File: src/rtl/player_input_ctrl.sv
// rtl/player_input_ctrl.sv - player answer capture, ranking and memory-slot writer
module player_input_ctrl #(
  parameter int WIDTH         = 16,
  parameter int RAM_ADDR_BITS = 16,
  parameter int P_BASE        = 32,
  parameter int DEB_CYCLES    = 50000,
  parameter int DEB_BITS      = 16
) (
  input  logic                     clk,
  input  logic                     rst,
  input  logic [3:0]               btn,
  input  logic [15:0]              ans,
  input  logic                     round_clr,
  input  logic                     flag_clr,
  output logic                     mem_wr_req,
  output logic [RAM_ADDR_BITS-1:0] mem_adr,
  output logic [WIDTH-1:0]         mem_wdata,
  input  logic                     mem_wr_ack,
  output logic                     player_flag,
  output logic [3:0]               locked,
  output logic [1:0]               winner,
  output logic                     winner_valid
);

  typedef enum logic {IDLE, REQ} state_t;

  state_t              state;
  logic [3:0]          btn_s1, btn_s2;
  logic [15:0]         ans_s1, ans_s2;
  logic [DEB_BITS-1:0] cnt [4];
  logic [3:0]          press;
  logic [3:0]          pending;
  logic [3:0]          ans_q [4];
  logic [1:0]          grant, rank, pick;

  // A press fires on the single cycle the counter steps onto DEB_CYCLES.
  always_comb begin
    press = 4'b0;
    for (int i = 0; i < 4; i++)
      press[i] = btn_s2[i] && (cnt[i] == DEB_BITS'(DEB_CYCLES - 1));
  end

  always_comb begin
    pick = 2'd0;
    for (int i = 3; i >= 0; i--)
      if (pending[i]) pick = 2'(i);
  end

  always_ff @(posedge clk or negedge rst) begin
    if (!rst) begin
      btn_s1 <= 4'b0;
      btn_s2 <= 4'b0;
      ans_s1 <= 16'b0;
      ans_s2 <= 16'b0;
      for (int i = 0; i < 4; i++) cnt[i] <= '0;
    end else begin
      btn_s1 <= btn;
      btn_s2 <= btn_s1;
      ans_s1 <= ans;
      ans_s2 <= ans_s1;
      for (int i = 0; i < 4; i++) begin
        if (!btn_s2[i])
          cnt[i] <= '0;
        else if (cnt[i] != DEB_BITS'(DEB_CYCLES))
          cnt[i] <= cnt[i] + 1'b1;
      end
    end
  end

  always_ff @(posedge clk or negedge rst) begin
    if (!rst) begin
      state        <= IDLE;
      pending      <= 4'b0;
      locked       <= 4'b0;
      rank         <= 2'd0;
      grant        <= 2'd0;
      mem_wr_req   <= 1'b0;
      mem_adr      <= '0;
      mem_wdata    <= '0;
      player_flag  <= 1'b0;
      winner       <= 2'd0;
      winner_valid <= 1'b0;
      for (int i = 0; i < 4; i++) ans_q[i] <= 4'b0;
    end else if (round_clr) begin
      // An ack landing here is dropped; the CPU re-initialises the slots anyway.
      state        <= IDLE;
      pending      <= 4'b0;
      locked       <= 4'b0;
      rank         <= 2'd0;
      mem_wr_req   <= 1'b0;
      player_flag  <= 1'b0;
      winner       <= 2'd0;
      winner_valid <= 1'b0;
      for (int i = 0; i < 4; i++) ans_q[i] <= 4'b0;
    end else begin
      for (int i = 0; i < 4; i++) begin
        if (press[i] && !locked[i]) begin
          pending[i] <= 1'b1;
          locked[i]  <= 1'b1;
          ans_q[i]   <= ans_s2[4*i +: 4];
        end
      end
      if (flag_clr) player_flag <= 1'b0;
      case (state)
        IDLE: begin
          if (pending != 4'b0) begin
            grant      <= pick;
            mem_adr    <= RAM_ADDR_BITS'(P_BASE) + RAM_ADDR_BITS'(pick);
            mem_wdata  <= {1'b1, rank, {(WIDTH-7){1'b0}}, ans_q[pick]};
            mem_wr_req <= 1'b1;
            state      <= REQ;
          end
        end
        REQ: begin
          if (mem_wr_ack) begin
            // grant is already locked, so no new press can collide with this clear.
            pending[grant] <= 1'b0;
            mem_wr_req     <= 1'b0;
            player_flag    <= 1'b1;
            if (rank == 2'd0) begin
              winner       <= grant;
              winner_valid <= 1'b1;
            end
            rank  <= rank + 2'd1;
            state <= IDLE;
          end
        end
        default: state <= IDLE;
      endcase
    end
  end

endmodule
File: config.mk
export PLATFORM = asap7
export DESIGN_NAME = player_input_ctrl
export DESIGN_NICKNAME = d
export VERILOG_FILES = /design/src/rtl/player_input_ctrl.sv
export SDC_FILE = /design/constraint.sdc
export NUM_CORES = 1
export LEC_CHECK = 0
export ABC_AREA = 1
export BUFFER_PORTS_ARGS = -buffer_cell BUFx3_ASAP7_75t_R
export CAP_MARGIN = 20
export CORE_ASPECT_RATIO = 1.5
export CORE_MARGIN = 1
export CORE_UTILIZATION = 65
export CORNER = TC
export CTS_CLUSTER_SIZE = 14
export DETAILED_ROUTE_END_ITERATION = 10
export PLACE_DENSITY = 0.86
export RECOVER_POWER = 25
export SLEW_MARGIN = 20
export SYNTH_ARGS = -nofsm -noshare
export SYNTH_HDL_FRONTEND = slang
export SYNTH_SLANG_ARGS = --single-unit
File: constraint.sdc
# times in ps, capacitances in fF
create_clock -name clk -period 390 [get_ports clk]
set_clock_uncertainty 5 [all_clocks]
set_input_delay 39 -clock clk [delete_from_list [all_inputs] [get_ports clk]]
set_output_delay 39 -clock clk [all_outputs]
set_load 3 [all_outputs]
==> flow_metrics.env, run 1 <==
export IMPL_status="complete, no violations"
export IMPL_required_ps=449
export IMPL_start_util_pct=65.6
export IMPL_drv_slew=0
export IMPL_seq_area_um2=55.0
export IMPL_grt_pass1_wl_um=3190
export IMPL_gp_congestion=0.540
export IMPL_path_cells="INVx1 > NAND2x1 > AOI21x1 > INVx1 > NAND2x1 > AOI21x1 > AOI21x1"
export IMPL_yosys_register_bits=145
export IMPL_drv_cap=0
export IMPL_ys_types=33
export IMPL_most_common_layout_cells="154 x INVx1, 145 x DFFASRHQNx1, 145 x TIEHIx1"
export IMPL_vias=7137
export IMPL_route_antenna_remaining_nets=0
export IMPL_wl_m3_um=1080
export IMPL_min_delay_path_class="in -> reg"
export IMPL_final_common_cell="INVx1"
export IMPL_synth_yosys_seq_area_share_pct=49.5
export IMPL_die_h_um=18.0
export IMPL_critPathBufInv=2
export IMPL_cp_data_arrival_time_ps=356
export IMPL_drtIter0Drc=118
export IMPL_syn_area_um2=111
export IMPL_fill_cells=783
export IMPL_port_buffers=43
export IMPL_max_stage_delay_ps=74
export IMPL_via_per_inst=5.95
export IMPL_fp_dieW_um=12.7
export IMPL_cts_tree="built"
export IMPL_wl_per_cell_um=1.56
export IMPL_netlist_instances=790
export IMPL_period_needed_ps=298
export IMPL_crit_type="reg -> reg"
export IMPL_grt_max_degree=61
export IMPL_tns_ps=0
export IMPL_utilization_pct=79.2
export IMPL_gr_total_overflow=0
export IMPL_crit_slowest_cell="DFFASRHQNx1"
export IMPL_drc=0
export IMPL_critical_path_top_delay_family="compound AO/OA/AOI/OAI gates"
export IMPL_worst_slew_pin_transition_ps=296
export IMPL_clk_path_buf_depth=2
export IMPL_top_level_ports=66
export IMPL_ir_drop_v=0.00378
export IMPL_nNetsFinal=1094
export IMPL_endpoint_kind="flip-flop"
export IMPL_setup_violations=0
export IMPL_routed_wl_um=1870
export IMPL_clk_latency_ps=85
export IMPL_cp_max_fo=13
export IMPL_fp_coreArea_um2=169
export IMPL_drive_gt1_share_pct=21.5
export IMPL_core_rowCount=59
export IMPL_startpoint_type="flip-flop"
export IMPL_cts_sinks=145
export IMPL_numCtsBuffers=17
export IMPL_multiInputGateArea_um2=46.1
export IMPL_die_area_um2=228
export IMPL_fin_crit_sh_pct=76.3
export IMPL_cts_clk_slew_worst_paths_ps=15
export IMPL_wl_m4_um=143
export IMPL_syn_to_final_growth_pct=20.7
export IMPL_rsz0062_at_grt="false"
export IMPL_path_common_cell="AOI21x1"
export IMPL_grt_pass1_vias=6954
export IMPL_whs_ps=5.94
export IMPL_dpl_hpwl_um=1230
export IMPL_finalHoldViolCount=0
export IMPL_async_flop_share_pct=100
export IMPL_htreeDepth=4
export IMPL_track_usage_pct=10.6
export IMPL_syn_avg_cell_area_um2=0.141
export IMPL_yosys_top_cells_area="DFFASRHQNx1 49%, NAND2x1 8.7%, NOR2x1 7.3%"
export IMPL_fmax_mhz=3360
export IMPL_wl_m2_um=597
export IMPL_synth_top_area_cell="DFFASRHQNx1"
export IMPL_firstDrtPassIters=2
export IMPL_cts_root_buf="BUFx4"
export IMPL_ys_warn_count=1
export IMPL_ys_flop_type="DFFASRHQNx1"
export IMPL_diodes=0
export IMPL_synth_top_area_share_pct=49.5
export IMPL_power_density_mw_per_mm2=6100
export IMPL_p_leak_nw=87.2
export IMPL_max_slew_margin_rel_pct=7.52
==> cell usage after synthesis, types with 4 or more instances <==
cell	instances
NAND3x2	4
AND2x2	17
NOR2x2	10
AND3x1	41
BUFx2	29
NOR2x1	93
BUFx3	7
OR3x1	7
NAND2x1	110
NAND2x2	6
INVx1	154
AO21x1	28
DFFASRHQNx1	145
OAI21x1	25
OA21x2	19
NAND3x1	16
AOI21x1	46
NOR3x1	9
==> worst min-delay path: stages <==
cell	delay, ps
BUFx3	14
NAND2x1	19
OR3x1	25
AOI21x1	11
==> power breakdown <==
group / total, W / switching (W) / internal, W / leakage, nW
clock: 0.000407 / 0.000192 / 0.000215 / 7.07
combinational: 0.0000975 / 0.0000611 / 0.0000363 / 57.5
sequential: 0.000314 / 0.0000118 / 0.000302 / 22.6
==> metal layers <==
metal  vias to the layer above  share of wire (%)  GRT usage [%]
M1                        2779                  -              -
M2                        3946                 32           21.8
M3                         355                 58           24.0
M4                          57                7.6           2.89
M5                           0                2.8           2.99
M6                           0                  0              0
M7                           -                  0              0
==> area by class of cell <==
cell class	instances	share of cell area, %
clock buffers	19	2.77
clock inverters	13	1.11
inverters	158	5.21
multi-input cells	447	34.4
flip-flops and latches	145	41.0
well taps	118	2.56
tie cells	167	5.45
repair buffers	133	7.56
==> sequential cells by signal, summed over array words and instances (netlist names), 2 cells and up <==
signal / cells
cnt: 64
ans_s1: 16
rank: 2
ans_q: 16
btn_s1: 4
btn_s2: 4
pending: 4
winner: 2
mem_wdata: 7
locked: 4
ans_s2: 16
==> stage by stage <==
step | std cells | worst slack, ps | power, W | instance area (um2)
floorplan | 955 | 151 | 0.000381 | 118
global placement | 1081 | 99.9 | 0.000403 | 123
detailed placement | 1081 | 93.5 | 0.000404 | 123
CTS | 1200 | 93.5 | 0.000820 | 135
global route | 1200 | 79.0 | 0.000842 | 134
finish | 1200 | 92.5 | 0.000818 | 134
==> timing repair <==
action / in CTS / in global routing
hold endpoints to repair: 74 / 0
resized for setup: 0 / 0
endpoints found under the setup margin: 0 / 0
hold buffers: 87 / 0
setup buffers: 0 / 0
==> kinds of logic after synthesis <==
kind of cell    Yosys count  synth area share (%)
other cells               2                0.0787
simple gates            322                  29.1
compound gates          121                  11.8
xor+xnor                  4                 0.590
flops                   145                  49.5
buf+inv                 196                  8.97
==> final timing paths <==
check                                     start                  endpoint  slack, ps  depth (start not counted)
max                        pending[3]$_DFF_PN0_  mem_wdata[1]$_DFFE_PN0P_         92                          7
min in group asynchronous                   rst       cnt[48]$_DFFE_PN0P_         34                          4
min                                  mem_wr_ack  winner_valid$_DFFE_PN0P_          6                          4
max in group asynchronous                   rst      ans_s2[14]$_DFF_PN0_        251                          4
max reg2reg                pending[3]$_DFF_PN0_  mem_wdata[1]$_DFFE_PN0P_         92                          7
min reg2reg                 ans_s1[5]$_DFF_PN0_       ans_s2[5]$_DFF_PN0_         38                          1
Power figures use the tool's default switching activity.
==> run 2, diff against run 1 <==
CORE_UTILIZATION = 55   (was 65)
PLACE_DENSITY = 0.78   (was 0.86)
clock period = 270 ps   (was 390 ps; I/O delays follow)
==> run 2 against run 1 <==
Die area rose by 16%. Worst setup slack got worse by 74 ps. Count of clock-buffer cells in the layout rose by 4. Largest power group unchanged.
==> flow_metrics.env, run 2 (synthesized netlist as in run 1, its figures left out) <==
export IMPL_ir_drop_v=0.00413
export IMPL_crit_type="reg -> reg"
export IMPL_status="complete, no violations"
export IMPL_cts_clk_slew_worst_paths_ps=16
export IMPL_finalHoldViolCount=0
export IMPL_die_h_um=19.4
export IMPL_p_comb_share_pct=12.3
export IMPL_final_common_cell="INVx1"
export IMPL_worst_slew_pin_transition_ps=247
export IMPL_gp_congestion=0.532
export IMPL_track_usage_pct=8.94
export IMPL_final_cells=1244
export IMPL_route_antenna_remaining_nets=0
export IMPL_diodes=0
export IMPL_drc=0
export IMPL_wl_m3_um=1010
export IMPL_die_area_um2=264
export IMPL_p_int_w=0.000856
export IMPL_cts_root_buf="BUFx4"
export IMPL_fp_dieW_um=13.6
export IMPL_fp_coreArea_um2=200
export IMPL_via_per_inst=5.67
export IMPL_critical_path_top_delay_family="simple AND/OR/NAND/NOR gates"
export IMPL_endpoint_kind="flip-flop"
export IMPL_fin_crit_sh_pct=93.0
export IMPL_period_needed_ps=251
export IMPL_regMostFlops="cnt"
export IMPL_post_place_cells=1110
export IMPL_dpl_hpwl_um=1300
export IMPL_core_rowCount=64
export IMPL_numCtsBuffers=17
export IMPL_swShare_pct=29.8
export IMPL_cts_sinks=145
export IMPL_min_delay_path_class="in -> reg"
export IMPL_power_density_mw_per_mm2=8880
export IMPL_max_slew_margin_rel_pct=22.8
export IMPL_start_util_pct=55.7
export IMPL_drive_gt1_share_pct=23.9
export IMPL_top_level_ports=66
export IMPL_most_common_layout_cells="154 x INVx1, 145 x DFFASRHQNx1, 145 x TIEHIx1"
export IMPL_grt_pass1_wl_um=3040
export IMPL_critPathBufInv=0
export IMPL_setup_violations=0
export IMPL_port_buffers=43
export IMPL_p_seq_share_pct=37.0
export IMPL_cp_data_arrival_time_ps=308
export IMPL_utilization_pct=68.8
export IMPL_firstDrtPassIters=3
export IMPL_grt_pass1_vias=6856
export IMPL_wl_per_cell_um=1.45
export IMPL_nNetsFinal=1128
export IMPL_drtIter0Drc=149
export IMPL_vias=7056
export IMPL_rsz0062_at_grt="false"
export IMPL_crit_slowest_cell="DFFASRHQNx1"
export IMPL_startpoint_type="flip-flop"
export IMPL_path_cells="NOR2x2 > NAND2x1 > NOR2x1 > NAND3x2 > NAND2x1 > AOI21x1"
export IMPL_tns_ps=0
export IMPL_gr_total_overflow=0
export IMPL_largest_reg_flops=64
export IMPL_clockPowerShare_pct=50.8
export IMPL_cts_tree="built"
export IMPL_wl_m4_um=130
export IMPL_drv_cap=0
export IMPL_clk_latency_ps=86
export IMPL_required_ps=327
export IMPL_clk_path_buf_depth=2
export IMPL_syn_to_final_growth_pct=23.6
export IMPL_routed_wl_um=1800
export IMPL_drv_slew=0
export IMPL_max_stage_delay_ps=73
export IMPL_p_leak_nw=91.8
export IMPL_cp_max_fo=5
export IMPL_htreeDepth=4
export IMPL_wl_m2_um=614
export IMPL_path_common_cell="NAND2x1"
export IMPL_fmax_mhz=3980
export IMPL_grt_max_degree=49
export IMPL_switchingPower_w=0.000364
[run 2: tightest hold or removal path, stage by stage]
cell and delay (ps):
BUFx2 15, BUFx2 17, BUFx2 17, BUFx2 17
BUFx2 17
[run 2: what timing repair did]
item	CTS	global route
endpoints found under the hold margin	86	11
gates resized for setup	0	0
setup buffers	0	0
hold buffers	91	11
[run 2: per-stage QoR]
stage                     area (um2)  worst slack, ps  hold slack [ps]  total power, W
after CTS                        137             17.7            0.963         0.00122
after detailed placement         125             18.3             26.1        0.000587
after floorplan                  118             30.9            0.837        0.000550
after global routing             137             7.04             1.52         0.00126
after global placement           125             24.0             26.0        0.000585
final                            137             18.8             5.66         0.00122
[run 2: layout make-up]
type,instances,area [um2]
clock buffer,23,4.53
clock inverter,9,0.816
fill,1060,62.3
inverter,158,6.98
multi-input combinational,447,46.1
sequential,145,55.0
tap,128,3.73
tie,167,7.30
timing repair buffer,167,12.9
[run 2: path summary, 6_finish.rpt]
| check | from | endpoint | slack, ps | depth (start not counted) |
|---|---|---|---|---|
| min reg2reg | ans_s1[3]$_DFF_PN0_ | ans_s2[3]$_DFF_PN0_ | 37 | 1 |
| min in group asynchronous | rst | ans_s2[6]$_DFF_PN0_ | 16 | 5 |
| max | cnt[48]$_DFFE_PN0P_ | ans_q[14]$_DFFE_PN0P_ | 19 | 6 |
| max reg2reg | cnt[48]$_DFFE_PN0P_ | ans_q[14]$_DFFE_PN0P_ | 19 | 6 |
| min | ans[10] | ans_s1[10]$_DFF_PN0_ | 6 | 5 |
| max in group asynchronous | rst | mem_wr_req$_DFFE_PN0P_ | 143 | 5 |
[run 2: power groups by stage]
stage / clock network [W] / registers (W) / logic [W]
3_5_place_dp: 0 / 0.000461 / 0.000126
2_1_floorplan: 0 / 0.000459 / 0.0000909
4_1_cts: 0.000625 / 0.000451 / 0.000148
6_report: 0.000619 / 0.000451 / 0.000150
5_1_grt: 0.000646 / 0.000452 / 0.000159
3_3_place_gp: 0 / 0.000461 / 0.000125
[run 2: layer usage]
metal	share of wire (%)	track usage, %
M2	34	18.3
M3	56	19.8
M4	7.2	3.01
M5	2.3	2.44
M6	0	0
M7	0	0
==> run 3, diff against run 2 <==
--- a/constraint.sdc
+++ b/constraint.sdc
@@ -4,3 +4,3 @@
 set_input_delay 27 -clock clk [delete_from_list [all_inputs] [get_ports clk]]
 set_output_delay 27 -clock clk [all_outputs]
-set_load 3 [all_outputs]
+set_load 10 [all_outputs]
==> run 3 against run 2 <==
Non-clock buffer count rose by 1. Global-route usage is the same. Sequential cell count unchanged. Largest cell class unchanged. Largest power group unchanged. Routed wire length rose by 0.11%. Cell area barely moved. Critical endpoint unchanged. Sequential share of layout area about the same. Count of clock-buffer cells in the layout is the same. Utilization about the same. Sequential power barely moved. Total power increased by 2.9%. Worst setup slack worse by 0.13 ps.
==> flow_metrics.env, run 3 (synthesized netlist as in run 1, its figures left out) <==
export IMPL_core_rowCount=64
export IMPL_final_common_cell="INVx1"
export IMPL_drc=0
export IMPL_routed_wl_um=1800
export IMPL_die_h_um=19.4
export IMPL_cts_resized=0
export IMPL_p_leak_nw=91.9
export IMPL_utilization_pct=68.8
export IMPL_cts_tree="built"
export IMPL_period_needed_ps=251
export IMPL_grt_max_degree=49
export IMPL_grt_pass1_wl_um=3040
export IMPL_max_slew_margin_rel_pct=24.4
export IMPL_power_density_mw_per_mm2=9130
export IMPL_cts_clk_slew_worst_paths_ps=16
export IMPL_fin_crit_sh_pct=93.1
export IMPL_route_antenna_remaining_nets=0
export IMPL_grt_pass1_vias=6856
export IMPL_port_buffers=43
export IMPL_diodes=0
export IMPL_htreeDepth=4
export IMPL_firstDrtPassIters=3
export IMPL_post_place_cells=1110
export IMPL_vias=7057
export IMPL_worst_slew_pin_transition_ps=242
export IMPL_status="complete, no violations"
export IMPL_crit_type="reg -> reg"
export IMPL_cts_root_buf="BUFx4"
export IMPL_track_usage_pct=8.94
export IMPL_finalHoldViolCount=0
export IMPL_start_util_pct=55.7
export IMPL_drtIter0Drc=136
export IMPL_fin_area_um2=137
export IMPL_gr_total_overflow=0
export IMPL_gp_congestion=0.532
export IMPL_ir_drop_v=0.00416
export IMPL_clk_latency_ps=86
export IMPL_cp_max_fo=5
export IMPL_numCtsBuffers=17
export IMPL_largest_reg_flops=64
export IMPL_tns_ps=0
export IMPL_drv_slew=0
export IMPL_via_per_inst=5.67
export IMPL_syn_to_final_growth_pct=23.7
export IMPL_rsz0062_at_grt="false"
export IMPL_wl_per_cell_um=1.45
export IMPL_setup_violations=0
export IMPL_min_delay_path_class="in -> reg"
export IMPL_nNetsFinal=1129
export IMPL_clk_path_buf_depth=2
export IMPL_regMostFlops="cnt"
export IMPL_fp_dieW_um=13.6
export IMPL_place_area_um2=125
export IMPL_drive_gt1_share_pct=24.0
export IMPL_endpoint_kind="flip-flop"
export IMPL_required_ps=327
export IMPL_final_cells=1245
export IMPL_dpl_hpwl_um=1300
export IMPL_fmax_mhz=3980
export IMPL_cp_data_arrival_time_ps=308
export IMPL_cts_sinks=145
export IMPL_whs_ps=5.70
export IMPL_top_level_ports=66
export IMPL_drv_cap=0
export IMPL_fp_coreArea_um2=200
export IMPL_most_common_layout_cells="154 x INVx1, 145 x DFFASRHQNx1, 145 x TIEHIx1"
export IMPL_die_area_um2=264
export IMPL_startpoint_type="flip-flop"
run 3: what timing repair did:
item                                   4_1_cts  5_1_grt
setup endpoints to repair                    0        1
hold buffers                                91       11
endpoints found under the hold margin       86       11
setup buffers                                0        1
run 3: layout make-up:
type,instances,area [um2]
clock inverter,9,0.816
timing repair buffer,168,13.0
inverter,158,6.98
tie,167,7.30
sequential,145,55.0
clock buffer,23,4.53
multi-input combinational,447,46.1
fill,1060,62.2
tap,128,3.73
run 3: path summary, 6_finish.rpt:
path,slack (ps),startpoint,to,cells after the start
setup / recovery,19,cnt[48]$_DFFE_PN0P_,ans_q[14]$_DFFE_PN0P_,6
hold / removal,6,ans[10],ans_s1[10]$_DFF_PN0_,5
setup reg to reg,19,cnt[48]$_DFFE_PN0P_,ans_q[14]$_DFFE_PN0P_,6
hold reg to reg,37,ans_s1[3]$_DFF_PN0_,ans_s2[3]$_DFF_PN0_,1
max in group asynchronous,145,rst,mem_wr_req$_DFFE_PN0P_,5
min in group asynchronous,16,rst,ans_s2[6]$_DFF_PN0_,5
run 3: per-stage QoR:
step	setup WS [ps]	power, W
finish	18.7	0.00126
global route	7.04	0.00129
CTS	9.05	0.00126
detailed placement	18.3	0.000620
global placement	24.0	0.000619
floorplan	13.3	0.000583
run 3: where the power goes:
| part | switching, W | internal, W | total (W) |
|---|---|---|---|
| sequential | 0.0000141 | 0.000437 | 0.000451 |
| clock | 0.000259 | 0.000361 | 0.000620 |
| combinational | 0.000125 | 0.0000591 | 0.000184 |
run 3: layer usage:
metal / wire length (um) / global-route usage [%] / share of wire, % / vias to the layer above
M2: 611 / 18.3 / 34 / 3876
M6: 0 / 0 / 0 / 0
M7: 0 / 0 / 0 / -
M1: - / - / - / 2851
M5: 42 / 2.44 / 2.3 / 0
M4: 136 / 3.01 / 7.6 / 43
M3: 1010 / 19.8 / 56 / 287
run 3: critical path: stages, from the launching register on:
cell         delay [ps]
DFFASRHQNx1          73
NOR2x2               28
NAND2x1              32
NOR2x1               27
NAND3x2              34
NAND2x1              16
AOI21x1              13
